[config.mk]
export PLATFORM = ihp-sg13g2
export DESIGN_NAME = decode_stage
export DESIGN_NICKNAME = d
export VERILOG_FILES = /design/src/rtl/decode_stage_pkg.sv /design/src/rtl/decode_stage_decode_logic.sv /design/src/rtl/decode_stage.sv
export SDC_FILE = /design/constraint.sdc
export NUM_CORES = 1
export LEC_CHECK = 0
export BUFFER_PORTS_ARGS = -buffer_cell sg13g2_buf_2
export CAP_MARGIN = 20
export CORE_UTILIZATION = 45
export DETAILED_ROUTE_END_ITERATION = 10
export GPL_TIMING_DRIVEN = 0
export PLACE_DENSITY = 0.79
export SYNTH_ARGS = -nofsm -noshare
export SYNTH_HDL_FRONTEND = slang
export SYNTH_SLANG_ARGS = --single-unit
export TNS_END_PERCENT = 100
[constraint.sdc]
create_clock -name Clk -period 1.3 [get_ports Clk]
set_input_delay 0.065 -clock Clk [delete_from_list [all_inputs] [get_ports Clk]]
set_output_delay 0.065 -clock Clk [all_outputs]
set_load 0.05 [all_outputs]
[src/rtl/decode_stage_pkg.sv]
// Shared types and opcode prefixes for the 9-bit ISA decode stage.
package decode_stage_pkg;

   localparam int unsigned RAW_W = 4;

   localparam logic [4:0] OP_LOAD   = 5'b11010;
   localparam logic [4:0] OP_STORE  = 5'b11011;
   localparam logic [3:0] OP_LFSR   = 4'b0010;
   localparam logic [3:0] OP_RCXFER = 4'b0100;
   localparam logic [3:0] OP_PARITY = 4'b0101;
   localparam logic [3:0] OP_COPY   = 4'b0110;
   localparam logic [3:0] OP_BRANCH = 4'b1111;

   typedef enum logic [1:0] {RUN, STALL, HALT} decode_state_t;

   typedef struct packed {
      logic             cond_jump;
      logic             br_abs_rel;
      logic             reg_wr_en;
      logic             mem_wr_en;
      logic             load_inst;
      logic             mid_flag1;
      logic             mid_flag2;
      logic [2:0]       const_ctrl;
      logic [1:0]       br_cond;
      logic [RAW_W-1:0] addr_a;
      logic [RAW_W-1:0] addr_b;
      logic [RAW_W-1:0] addr_w;
   } ctrl_bundle_t;

endpackage

[src/rtl/decode_stage_decode_logic.sv]
// Pure combinational decode of one instruction into the control bundle.
module decode_logic
   import decode_stage_pkg::*;
#(
   parameter int unsigned IW      = 9,
   parameter int unsigned RC_IDX  = 15,
   parameter int unsigned BR_BASE = 11
) (
   input  logic [IW-1:0] instr,
   output ctrl_bundle_t  ctrl
);

   logic [4:0]       op5;
   logic [3:0]       op4;
   logic [RAW_W-1:0] rc;
   logic [RAW_W-1:0] low4;

   assign op5  = instr[IW-1 -: 5];
   assign op4  = instr[IW-1 -: 4];
   assign rc   = RAW_W'(RC_IDX);
   assign low4 = RAW_W'(instr[3:0]);

   always_comb begin
      ctrl            = '0;
      ctrl.mem_wr_en  = (op5 == OP_STORE);
      ctrl.load_inst  = (op5 == OP_LOAD);
      ctrl.reg_wr_en  = !((op5[4:2] == 3'b111) || (op5 == OP_STORE) || (op5 == {OP_LFSR, 1'b0}));
      ctrl.mid_flag1  = instr[4];
      ctrl.mid_flag2  = instr[5];
      ctrl.const_ctrl = instr[4:2];
      ctrl.br_cond    = instr[3:2];
      ctrl.br_abs_rel = instr[4];
      ctrl.addr_a     = RAW_W'(instr[1:0]);
      ctrl.addr_b     = RAW_W'(instr[3:2]);
      ctrl.addr_w     = RAW_W'(instr[1:0]);

      if (op4[3:2] == 2'b00 && op4[1:0] != 2'b10) begin
         ctrl.addr_w = rc;
         ctrl.addr_a = rc;
      end else begin
         case (op4)
            OP_RCXFER: begin
               if (instr[4]) begin
                  ctrl.addr_b = rc;
                  ctrl.addr_w = low4;
               end else begin
                  ctrl.addr_w = rc;
                  ctrl.addr_b = low4;
               end
            end
            OP_LFSR: begin
               ctrl.addr_a = rc;
               if (instr[4]) begin
                  ctrl.addr_b = low4;
                  ctrl.addr_w = low4;
               end else begin
                  ctrl.addr_b = rc;
               end
            end
            OP_PARITY: begin
               ctrl.addr_a = low4;
               ctrl.addr_b = low4;
               ctrl.addr_w = low4;
            end
            OP_BRANCH: begin
               ctrl.cond_jump = 1'b1;
               ctrl.addr_a    = RAW_W'(instr[1:0]) + RAW_W'(BR_BASE);
            end
            OP_COPY: begin
               if (instr[4]) begin
                  ctrl.addr_a = rc;
                  ctrl.addr_b = low4;
               end
            end
            default: ;
         endcase
      end

      // Ack (all ones) aliases the branch opcode; it must have no side effects.
      if (&instr) begin
         ctrl.cond_jump = 1'b0;
         ctrl.reg_wr_en = 1'b0;
         ctrl.mem_wr_en = 1'b0;
      end
   end

endmodule

[src/rtl/decode_stage.sv]
// Registered decode stage: ID/EX register, handshake, flush, halt on Ack.
// Load-use interlock and StallCnt exist only with DECODE_STAGE_HAZARD_EN.
module decode_stage
   import decode_stage_pkg::*;
#(
   parameter int unsigned IW      = 9,
   parameter int unsigned RAW     = RAW_W,
   parameter int unsigned RC_IDX  = 15,
   parameter int unsigned BR_BASE = 11,
   parameter int unsigned CNT_W   = 8
) (
   input  logic             Clk,
   input  logic             Reset,
   input  logic [IW-1:0]    Instruction,
   input  logic             InstrValid,
   output logic             InstrReady,
   input  logic             Flush,
   input  logic             ExReady,
   output logic             ExValid,
   output logic             ConditionalJump,
   output logic             BranchAbsOrRel,
   output logic             RegWrEn,
   output logic             MemWrEn,
   output logic             LoadInst,
   output logic             MiddleFlag1,
   output logic             MiddleFlag2,
   output logic [2:0]       ConstantControl,
   output logic [1:0]       BranchConditions,
   output logic [RAW-1:0]   RegReadAddrA,
   output logic [RAW-1:0]   RegReadAddrB,
   output logic [RAW-1:0]   RegWriteAddr,
   output logic             Done,
   output logic [CNT_W-1:0] StallCnt
);

   ctrl_bundle_t  dec;
   ctrl_bundle_t  ex_q;
   logic          ex_valid_q;
   decode_state_t state;
   decode_state_t state_next;
   logic          hazard;
   logic          transfer;
   logic          load_ex;
   logic          clear_ex;

   decode_logic #(
      .IW      (IW),
      .RC_IDX  (RC_IDX),
      .BR_BASE (BR_BASE)
   ) u_decode (
      .instr (Instruction),
      .ctrl  (dec)
   );

`ifdef DECODE_STAGE_HAZARD_EN
   logic [CNT_W-1:0] stall_cnt;

   assign hazard = ex_valid_q && ex_q.load_inst && InstrValid &&
                   ((ex_q.addr_w == dec.addr_a) || (ex_q.addr_w == dec.addr_b));

   always_ff @(posedge Clk) begin
      if (Reset)
         stall_cnt <= '0;
      else if (!Flush && hazard && ExReady && !(&stall_cnt))
         stall_cnt <= stall_cnt + 1'b1;
   end

   assign StallCnt = stall_cnt;
`else
   assign hazard   = 1'b0;
   assign StallCnt = '0;
`endif

   assign InstrReady = (state != HALT) && !Flush && !hazard && (!ex_valid_q || ExReady);
   assign transfer   = InstrValid && InstrReady;

   always_comb begin
      state_next = state;
      load_ex    = 1'b0;
      clear_ex   = 1'b0;
      if (Flush) begin
         clear_ex = 1'b1;
         if (state != HALT) state_next = RUN;
      end else if (transfer) begin
         load_ex    = 1'b1;
         state_next = (&Instruction) ? HALT : RUN;
      end else begin
         // A consumed entry with nothing new behind it becomes a bubble.
         clear_ex = ExReady;
         case (state)
            RUN:     if (hazard && ExReady) state_next = STALL;
            STALL:   state_next = RUN;
            default: state_next = state;
         endcase
      end
   end

   always_ff @(posedge Clk) begin
      if (Reset) begin
         state      <= RUN;
         ex_valid_q <= 1'b0;
         ex_q       <= '0;
      end else begin
         state <= state_next;
         if (load_ex) begin
            ex_valid_q <= 1'b1;
            ex_q       <= dec;
         end else if (clear_ex) begin
            ex_valid_q <= 1'b0;
            ex_q       <= '0;
         end
      end
   end

   assign ExValid          = ex_valid_q;
   assign Done             = (state == HALT);
   assign ConditionalJump  = ex_q.cond_jump;
   assign BranchAbsOrRel   = ex_q.br_abs_rel;
   assign RegWrEn          = ex_q.reg_wr_en;
   assign MemWrEn          = ex_q.mem_wr_en;
   assign LoadInst         = ex_q.load_inst;
   assign MiddleFlag1      = ex_q.mid_flag1;
   assign MiddleFlag2      = ex_q.mid_flag2;
   assign ConstantControl  = ex_q.const_ctrl;
   assign BranchConditions = ex_q.br_cond;
   assign RegReadAddrA     = RAW'(ex_q.addr_a);
   assign RegReadAddrB     = RAW'(ex_q.addr_b);
   assign RegWriteAddr     = RAW'(ex_q.addr_w);

endmodule

==> results of run 1 <==
[through the flow]
stage               cells  cell area (um^2)  setup slack, ps  hold WS [ps]
detailed placement    262              3237            66.14         278.2
floorplan             211              2798            217.4         187.4
finish                269              3322            110.9         111.2
global route          269              3322            5.436         112.2
CTS                   269              3320            42.54         106.2
global placement      249              3143            193.7         278.0
[report_power, final]
part,switching (mW),total [mW],internal (mW)
Combinational,0.170,0.253,0.0825
Sequential,0.00596,0.941,0.935
Clock,0.150,0.296,0.146
[layout by cell type, fill, tap and decap left out, drive strengths merged, types with 2 or more instances in the layout]
cell and n:
dfrbpq 22, a21oi 17, or2 6, tielo 8
buf 81, tiehi 22, nand3b 2, nand2 16
nor2 17, nand4 2, nor4 3, nand3 6
inv 8, a221oi 4, a22oi 12, nor2b 4
and2 5, nand2b 4, o21ai 18, a21o 7
[cell families after synthesis]
group	count (synthesis)
xor+xnor	1
simple gates	69
other cells	2
buf+inv	31
compound gates	58
flops	22
[cells in the mapped netlist, types with 2 or more instances]
cell type / number / area share, %
buf_8: 2 / 1.8
nand2_1: 15 / 4.2
nor2b_1: 4 / 1.4
a22oi_1: 12 / 5.0
nand4_1: 2 / 0.84
inv_1: 6 / 1.3
a21oi_1: 16 / 5.6
a21o_1: 7 / 3.4
or2_1: 4 / 1.4
buf_1: 17 / 4.8
nand2b_1: 3 / 1.0
dfrbpq_1: 22 / 42
nand3_1: 6 / 2.1
o21ai_1: 18 / 6.3
nor2_1: 16 / 4.5
nand3b_1: 2 / 0.98
buf_2: 5 / 1.7
a221oi_1: 4 / 2.2
and2_1: 5 / 1.7
or2_2: 2 / 0.84
nor4_1: 2 / 0.84
[worst paths after layout]
check                           slack (ps)              end
worst max-delay path                   110         state[1]
worst min-delay path                   110   BranchAbsOrRel
worst max register to register         110         state[1]
worst min register to register         290  ConditionalJump
[timing repair]
| item | in CTS | in global routing |
|---|---|---|
| resized for setup | 0 | 1 |
| setup endpoints to repair | 0 | 4 |
| hold endpoints to repair | 0 | 0 |
[sequential cells by signal (all words and copies together) (netlist names)]
register,cells
BranchAbsOrRel,1
MemWrEn,1
ConditionalJump,1
LoadInst,1
ExValid,1
ConstantControl,2
RegReadAddrB,4
state,1
MiddleFlag2,1
RegWriteAddr,4
RegReadAddrA,4
RegWrEn,1
[layout make-up]
type | count | area, um^2
fill | 313 | 2090
multi-input combinational | 128 | 1239
sequential | 22 | 1078
timing repair buffer | 51 | 440.9
buffer | 25 | 230.4
tie | 30 | 217.7
clock buffer | 5 | 72.58
inverter | 6 | 32.66
clock inverter | 2 | 10.89
[worst reg2reg max path, delay by kind of cell (launching register included)]
family | cells | stage delay [ps]
AND/OR/NAND/NOR | 4 | 580
AO/OA/AOI/OAI | 1 | 80
flip-flops | 1 | 210
buffers and inverters | 2 | 200
[per-layer routing]
metal	track usage (%)	vias to the layer above	share of wire, %
Metal1	-	787	-
Metal2	17.94	650	50
Metal3	10.94	65	44
Metal4	0	0	5.3
Metal5	0	-	0
==> metrics.md, run 1 <==
| Metric | Value |
|---|---|
| Proportion of layout cells with a drive suffix above 1 | 21.93% |
| Buffers plus inverters on the worst setup path | 2 |
| Setup repair after global routing missed its margin | false |
| Multiplexer share of the synthesized area | 0% |
| Max Buffers Root-to-Sink | 2 |
| Final period utilization | roughly nine tenths |
| Largest stage delay on the critical path | roughly 220 ps |
| Clock tree root buffer cell | buf_4 |
| Number of different library cells in the post-synthesis netlist | 34 |
| Final hold violations | 0 |
| Worst path arrival time | 1260 ps |
| Series of cell instances along the critical path | nor2_2 -> and3_1 -> buf_8 -> buf_2 -> nand2_2 -> or4_1 -> o21ai_1 |
| 1st-iter DRT viols | 148 |
| Num tapcells | 0 |
| Wire length on Metal3 | ~2600 um |
| Detailed-router iteration count before antenna repair | 4 |
| Share of the yosys chip area belonging to registers | 41.55% |
| Worst Hold Launch | ExReady |
| Routed WL | 5912 um |
| Post-layout util | 61.38% |
| Number of inserted diodes | 0 |
| Levels on crit path | 7 |
| Flops & latches, synth | 22 |
| Die Span X | 110.9 um |
| Worst R2R Start | state[1] |
| Number of cells on the worst reg-to-reg path | 7 |
| Area growth from synthesis to layout | 28.04% |
| Total number of placement rows | 19 |
| Via count of the first global-routing pass | 1,516 |
| Setup Crit Path Kind | flop to flop |
| Post-CTS clock slew at the launch and capture registers of the worst setup and hold paths | 40 ps |
| Post-detailed-route via-to-cell ratio | 5.584 |
| Count of input and output buffers | 38 |
| Floorplan die area | 0.01231 mm^2 |
| Timing startpoint of the critical path | state[1] |
| Critical Path Start Type | flop |
| Detailed-placement wirelength estimate | 4850 um |
| Data required time of the worst path | 1370 ps |
| Cells after Synth | around 180 |
| Routed Antenna Nets | 0 |
| Main combinational cell family by area after synthesis | simple AND/OR/NAND/NOR gates |
| Nets | 283 |
| Total gr overflow | 0 |
| Synthesized-area fraction occupied by and/or/nand/nor cells | about a quarter |
| Boundary Pins | 49 |
| Worst rel slew slack | approximately nine tenths |
| Post-route DRC | 0 |
| Metal4 routed wirelength | 312 um |
| Largest delay contributor family on the critical path | simple AND/OR/NAND/NOR gates |
| Reported leakage power | around 140 nW |
| Synth Warn # | 1 |
| Post-Synthesis Cell Area | 0.002595 mm^2 |
| Number of clock sinks | 22 |
| Global-route wire length before repair | 9590 um |
| Post-CTS Setup Inserts | 0 |
| Peak supply drop | 2.835 mV |
| Ratio of total power to cell area | roughly 450 mW/mm^2 |
| DR vias | 1,502 |
| CTS Hold Buffers Added | 0 |
| Initial core utilization | 47.94% |
| Post-route total power | 1.490 mW |
| Crit path max-delay cell type | or4_1 |
| TritonCTS clock tree | built |
| Core ar. | 0.005412 mm^2 |
| Insertion delay to the later sink of the worst-skew pair | 190 ps |
| Max-cap check violation count | 0 |
| Pins over their fanout limit | 0 |
| Die height | 110.9 um |
| Status | complete, no violations |
| Number of max-slew violations in the final report | 0 |
| Critical Path End Type | flop |
| Transition time at the pin with the least slew margin | 248.4 ps |
| Final setup viols | 0 |
| Final Wtd Congestion | around 0.5 |
| GRT Total Usage | 7.000% |
| Critical-path maximum fanout | 8 |
| Initial antenna violation count | 0 |
| Synthesized-area fraction occupied by xor and xnor cells | 0.5595% |
| WL Metal2 | 2969 um |
| Post-synthesis area per instance | 14.18 um^2 |
| Peak clock frequency supported by timing | 0.8410 GHz |
| Fin Setup TNS | 0 ps |
| Hold path cells | 4 |
| Area fraction in compound gates after synthesis | 23.13% |
| Min-Delay Path Class | input port to flop |
| Pin count of the biggest net entering global routing | 9 |
| Crit path time final | approximately 1200 ps |
| Worst clock skew | 5.038 ps |
| Number of CTS-inserted buffers | 5 |
| Htree depth | 2 |
| Wirelength per Cell | 21.98 um |
| Main synth FF type | dfrbpq_1 |
Power figures use the tool's default switching activity.
==> run 2: changes to the inputs <==
--- a/config.mk
+++ b/config.mk
@@ -7,10 +7,11 @@
 export LEC_CHECK = 0
 export BUFFER_PORTS_ARGS = -buffer_cell sg13g2_buf_2
 export CAP_MARGIN = 20
-export CORE_UTILIZATION = 45
+export CORE_UTILIZATION = 52
 export DETAILED_ROUTE_END_ITERATION = 10
 export GPL_TIMING_DRIVEN = 0
-export PLACE_DENSITY = 0.79
+export PLACE_DENSITY = 0.89
+export SETUP_SLACK_MARGIN = 0.1
 export SYNTH_ARGS = -nofsm -noshare
 export SYNTH_HDL_FRONTEND = slang
 export SYNTH_SLANG_ARGS = --single-unit
==> metrics.md, run 2 (synthesis results as in run 1) <==
| Metric | Value |
|---|---|
| Via count of the first global-routing pass | 1,518 (was 1,516) |
| Peak supply drop | 6.391 mV (was 2.835 mV) |
| Dpl cells | 262 (unchanged) |
| Most frequent cells in the layout | buf_2, buf_1, tiehi (was buf_2, buf_1, dfrbpq_1, tiehi, o21ai_1) |
| Routed WL | 6073 um (was 5912 um) |
| Status | complete, no violations (unchanged) |
| Setup Crit Path Kind | flop to flop (unchanged) |
| Detailed-router iteration count before antenna repair | 4 (unchanged) |
| Total gr overflow | 0 (unchanged) |
| Worst R2R Start | state[1] (unchanged) |
| Number of max-slew violations in the final report | 0 (unchanged) |
| Die Span X | 105.6 um (was 110.9 um) |
| Crit path time final | 1132 ps (was 1189 ps) |
| Filler cell count | 246 (was 313) |
| Ratio of total power to cell area | 447.5 mW/mm^2 (was 448.5 mW/mm^2) |
| Initial antenna violation count | 0 (unchanged) |
| Setup repair after global routing missed its margin | false (unchanged) |
| Initial core utilization | 54.41% (was 47.94%) |
| Transition time at the pin with the least slew margin | 289.0 ps (was 248.4 ps) |
| Clock tree root buffer cell | buf_4 (unchanged) |
| Count of input and output buffers | 38 (unchanged) |
| Total area of sequential cells | 0.001080 mm^2 (was 0.001078 mm^2) |
| Pins over their fanout limit | 0 (unchanged) |
| 1st-iter DRT viols | 207 (was 148) |
| Min-Delay Path Class | input port to flop (unchanged) |
| Final period utilization | 87.05% (was 91.47%) |
| Data required time of the worst path | 1360 ps (was 1370 ps) |
| Critical Path Start Type | flop (unchanged) |
| Htree depth | 2 (unchanged) |
| Total number of placement rows | 18 (was 19) |
| Pin count of the biggest net entering global routing | 9 (unchanged) |
| Post-detailed-route via-to-cell ratio | 5.701 (was 5.584) |
| Core ar. | 0.004768 mm^2 (was 0.005412 mm^2) |
| Max Buffers Root-to-Sink | 2 (unchanged) |
| Area taken by multi-input logic gates | 0.001243 mm^2 (was 0.001239 mm^2) |
| Worst clock skew | 7.244 ps (was 5.038 ps) |
| Leading cell type in the layout, fill and taps excluded | buf_2 (unchanged) |
| Final Wtd Congestion | 0.4917 (was 0.4896) |
| Peak clock frequency supported by timing | 0.8837 GHz (was 0.8410 GHz) |
| Number of cells on the worst reg-to-reg path | 7 (unchanged) |
| Global-route wire length before repair | 9712 um (was 9590 um) |
| Reg-to-Reg End | ConditionalJump (was state[1]) |
| Die height | 105.6 um (was 110.9 um) |
| Floorplan die area | 0.01116 mm^2 (was 0.01231 mm^2) |
| Hold slack final | 116.7 ps (was 111.2 ps) |
| Boundary Pins | 49 (unchanged) |
| Final non-filler cell total | 271 (was 269) |
| Area growth from synthesis to layout | 29.09% (was 28.04%) |
| Critical Path End Type | flop (unchanged) |
| Wirelength per Cell | 22.41 um (was 21.98 um) |
| Hold path endpoint | BranchAbsOrRel (unchanged) |
| Number of inserted diodes | 0 (unchanged) |
| Hold path cells | 4 (unchanged) |
| Post-CTS clock slew at the launch and capture registers of the worst setup and hold paths | 40 ps (about the same) |
| Final hold violations | 0 (unchanged) |
| Fin Setup TNS | 0 ps (unchanged) |
| Worst path arrival time | 1190 ps (was 1260 ps) |
| Routed Antenna Nets | 0 (unchanged) |
| Final setup viols | 0 (unchanged) |
| Reported leakage power | 105.4 nW (was 143.2 nW) |
| TritonCTS clock tree | built (unchanged) |
| Critical-path maximum fanout | 8 (unchanged) |
| Nets | 285 (was 283) |
| Number of clock sinks | 22 (unchanged) |
| Number of CTS-inserted buffers | 5 (unchanged) |
| Detailed-placement wirelength estimate | 4924 um (was 4850 um) |
| Post-route DRC | 0 (unchanged) |
| CTS Hold Buffers Added | 0 (unchanged) |
| Setup slack of the most critical reg-to-reg path | 170 ps (was 110 ps) |
| Worst Hold Launch | ExReady (unchanged) |
| Worst rel slew slack | 88.47% (was 90.09%) |
| Max-cap check violation count | 0 (unchanged) |
| Proportion of layout cells with a drive suffix above 1 | 22.88% (was 21.93%) |
| Insertion delay to the later sink of the worst-skew pair | 200 ps (was 190 ps) |
| GRT Total Usage | 8.052% (was 7.000%) |
| Num tapcells | 0 (unchanged) |
| DR vias | 1,545 (was 1,502) |
==> run 2: cell count changes in the layout (fill, tap and decap cells not counted), sizes merged <==
cell / before / now
buf: 81 / 83
==> run 2: routing by layer <==
layer / vias up / GRT usage (%) / wire length [um]
Metal5: - / 0 / 32
Metal4: 5 / 0.8411 / 599
Metal3: 106 / 11.29 / 2415
Metal2: 646 / 21.51 / 3025
Metal1: 788 / - / -
==> run 2: worst max-delay path, stage by stage, from the launching register on <==
cell      delay (ps)
dfrbpq_2         200
nor2_2            70
and3_1           150
buf_8             80
buf_4            110
nand2_2           80
or4_1            230
o21ai_1           90
==> run 2: stage by stage <==
step | area, um^2 | worst slack, ps | total power, mW | util (%)
after floorplan | 2798 | 217.4 | 1.127 | -
after global placement | 3143 | 207.1 | 1.186 | 65.91
after detailed placement | 3237 | 66.74 | 1.201 | 67.88
after CTS | 3322 | 111.7 | 1.497 | 69.67
after global routing | 3349 | 99.33 | 1.561 | 70.24
final | 3349 | 168.4 | 1.499 | 70.24
==> run 2: what timing repair did <==
action / CTS / global route
resized for setup: 1 / 4
setup buffers: 0 / 2
setup endpoints to repair: 4 / 15
pin swaps: 0 / 3
==> run 2: power by group <==
| group | switching [mW] | internal, mW |
|---|---|---|
| sequential | 0.00623 | 0.935 |
| combinational | 0.172 | 0.0847 |
| clock | 0.155 | 0.146 |
| total | 0.333 | 1.17 |
==> run 2: worst max-delay path by stage <==
| stage | slack, ps | startpoint | cells after the start | end |
|---|---|---|---|---|
| 6_report | 170 | state[1] | 7 | ConditionalJump |
| 5_1_grt | 100 | state[1] | 7 | ConditionalJump |
| 4_1_cts | 110 | state[1] | 7 | ConditionalJump |
| 3_5_place_dp | 70 | state[1] | 7 | ConditionalJump |
| 3_3_place_gp | 210 | state[1] | 5 | RegReadAddrB[2] |
| 2_1_floorplan | 220 | state[1] | 6 | state[1] |
==> run 2: final cells by class <==
type,instances,share of cell area [%]
clock inverters,2,0.3250
inverters,6,0.9751
plain buffers,25,6.880
tie cells,30,6.501
flip-flops and latches,22,32.23
multi-input cells,128,37.11
repair buffers,53,13.81
clock buffers,5,2.167
==> run 3: changes to the inputs <==
--- a/config.mk
+++ b/config.mk
@@ -8,8 +8,10 @@
 export BUFFER_PORTS_ARGS = -buffer_cell sg13g2_buf_2
 export CAP_MARGIN = 20
 export CORE_UTILIZATION = 52
+export CTS_CLUSTER_SIZE = 5
 export DETAILED_ROUTE_END_ITERATION = 10
 export GPL_TIMING_DRIVEN = 0
+export MAX_ROUTING_LAYER = Metal4
 export PLACE_DENSITY = 0.89
 export SETUP_SLACK_MARGIN = 0.1
 export SYNTH_ARGS = -nofsm -noshare
==> metrics.md, run 3 (synthesis results as in run 1) <==
| Metric | Value |
|---|---|
| Pins over their fanout limit | 0 (unchanged) |
| Worst clock skew | 7.540 ps (was 7.244 ps) |
| Max-cap check violation count | 0 (unchanged) |
| Critical Path Start Type | flop (unchanged) |
| Transition time at the pin with the least slew margin | 279.2 ps (was 289.0 ps) |
| Post-CTS clock slew at the launch and capture registers of the worst setup and hold paths | 40 ps (about the same) |
| Area taken by multi-input logic gates | 0.001243 mm^2 (unchanged) |
| Number of max-slew violations in the final report | 0 (unchanged) |
| Net switching power | 0.3333 mW (was 0.3326 mW) |
| Combinational power share | 17.1% (about the same) |
| Dpl cells | 262 (unchanged) |
| Final setup viols | 0 (unchanged) |
| Area growth from synthesis to layout | 29.09% (unchanged) |
| Series of cell instances along the critical path | nor2_2 -> and3_1 -> buf_8 -> buf_4 -> nand2_2 -> or4_1 -> o21ai_1 (unchanged) |
| DR vias | 1,545 (unchanged) |
| Post-route total power | 1.499 mW (about the same) |
| Clock tree root buffer cell | buf_4 (unchanged) |
| Count of input and output buffers | 38 (unchanged) |
| Num tapcells | 0 (unchanged) |
| Largest stage delay on the critical path | 230 ps (about the same) |
| Data required time of the worst path | 1360 ps (about the same) |
| Core ar. | 0.004768 mm^2 (unchanged) |
| Fin Setup TNS | 0 ps (unchanged) |
| Filler cell count | 246 (unchanged) |
| Post-route DRC | 0 (unchanged) |
| Total number of placement rows | 18 (unchanged) |
| Insertion delay to the later sink of the worst-skew pair | 200 ps (about the same) |
| Internal power | 1.166 mW (about the same) |
| Proportion of layout cells with a drive suffix above 1 | 22.88% (unchanged) |
| Final non-filler cell total | 271 (unchanged) |
| Reported leakage power | 105.4 nW (unchanged) |
| Total gr overflow | 0 (unchanged) |
| Hold slack final | 112.8 ps (was 116.7 ps) |
| Max Buffers Root-to-Sink | 2 (unchanged) |
| Post-layout util | 70.24% (unchanged) |
| GRT Total Usage | 11.24% (was 8.052%) |
| Final period utilization | 86.90% (was 87.05%) |
| Setup repair after global routing missed its margin | false (unchanged) |
| Status | complete, no violations (unchanged) |
| Routed Antenna Nets | 0 (unchanged) |
| Total area of sequential cells | 0.001080 mm^2 (unchanged) |
| Clk pwr share | 20.1% (about the same) |
| Peak supply drop | 6.394 mV (was 6.391 mV) |
| Initial antenna violation count | 0 (unchanged) |
| Critical-path maximum fanout | 8 (unchanged) |
| 1st-iter DRT viols | 151 (was 207) |
| Number of inserted diodes | 0 (unchanged) |
| Routed WL | 6060 um (was 6073 um) |
| Worst path arrival time | 1190 ps (about the same) |
| Most frequent cells in the layout | buf_2, buf_1, tiehi (unchanged) |
| Crit path time final | 1130 ps (was 1132 ps) |
| Switching share of total power | 22.23% (was 22.19%) |
| Wirelength per Cell | 22.36 um (was 22.41 um) |
| Setup Crit Path Kind | flop to flop (unchanged) |
| Final hold violations | 0 (unchanged) |
| Pin count of the biggest net entering global routing | 9 (unchanged) |
| Peak clock frequency supported by timing | 0.8852 GHz (was 0.8837 GHz) |
| Detailed-router iteration count before antenna repair | 4 (unchanged) |
| Ratio of total power to cell area | 447.7 mW/mm^2 (was 447.5 mW/mm^2) |
| Final Wtd Congestion | 0.6096 (was 0.4917) |
| Htree depth | 2 (unchanged) |
| Worst rel slew slack | 88.87% (was 88.47%) |
| Die height | 105.6 um (unchanged) |
| Post-detailed-route via-to-cell ratio | 5.701 (unchanged) |
| Die Span X | 105.6 um (unchanged) |
| Initial core utilization | 54.41% (unchanged) |
| Boundary Pins | 49 (unchanged) |
| Global-route wire length before repair | 9734 um (was 9712 um) |
| Via count of the first global-routing pass | 1,539 (was 1,518) |
| Number of CTS-inserted buffers | 5 (unchanged) |
| Nets | 285 (unchanged) |
| Detailed-placement wirelength estimate | 4924 um (unchanged) |
| Number of clock sinks | 22 (unchanged) |
| CTS Hold Buffers Added | 0 (unchanged) |
| Min-Delay Path Class | input port to flop (unchanged) |
| TritonCTS clock tree | built (unchanged) |
| Crit path max-delay cell type | or4_1 (unchanged) |
| Sequential Power Share | 62.8% (about the same) |
| Leading cell type in the layout, fill and taps excluded | buf_2 (unchanged) |
| Floorplan die area | 0.01116 mm^2 (unchanged) |
| Critical Path End Type | flop (unchanged) |
run 3: layout make-up:
class	count	area share, %
Tie cell	30	6.501
Inverter	6	0.9751
Clock inverter	2	0.3250
Buffer	25	6.880
Multi-Input combinational cell	128	37.11
Clock buffer	5	2.167
Timing Repair Buffer	53	13.81
Sequential cell	22	32.23
run 3: per-stage QoR:
step,area (um^2),setup slack [ps]
floorplan,2798,217.4
global placement,3143,207.1
detailed placement,3237,66.74
CTS,3322,111.7
global route,3349,99.33
finish,3349,170.3
run 3: power by group through the flow:
stage          Sequential (mW)  Clock (mW)  Combinational [mW]
2_1_floorplan            0.981           0               0.147
3_3_place_gp             0.952           0               0.234
3_5_place_dp             0.953           0               0.248
4_1_cts                  0.941       0.307               0.249
5_1_grt                  0.941       0.340               0.280
6_report                 0.941       0.302               0.256
run 3: worst paths after layout:
check	to	slack [ps]	cells after the start	start
hold / removal	BranchAbsOrRel	110	4	ExReady
setup / recovery	ConditionalJump	170	7	state[1]
setup reg to reg	ConditionalJump	170	7	state[1]
hold reg to reg	ConditionalJump	290	2	ConditionalJump
run 3: worst max-delay path, delay by kind of cell, from the launching register on:
kind | cells | cell delay (ps)
compound gates | 1 | 90
buf+inv | 2 | 190
flops | 1 | 200
simple gates | 4 | 530
run 3: routing by layer:
| metal | wire length (um) | GRT usage, % | up-vias |
|---|---|---|---|
| Metal3 | 2443 | 11.32 | 110 |
| Metal2 | 2941 | 21.51 | 646 |
| Metal5 | 0 | - | - |
| Metal1 | - | - | 789 |
| Metal4 | 675 | 0.8411 | 0 |
run 3: what timing repair did:
action | CTS | global route
setup endpoints to repair | 4 | 15
pin swaps | 0 | 3
setup buffers | 0 | 2
gates resized for setup | 1 | 4
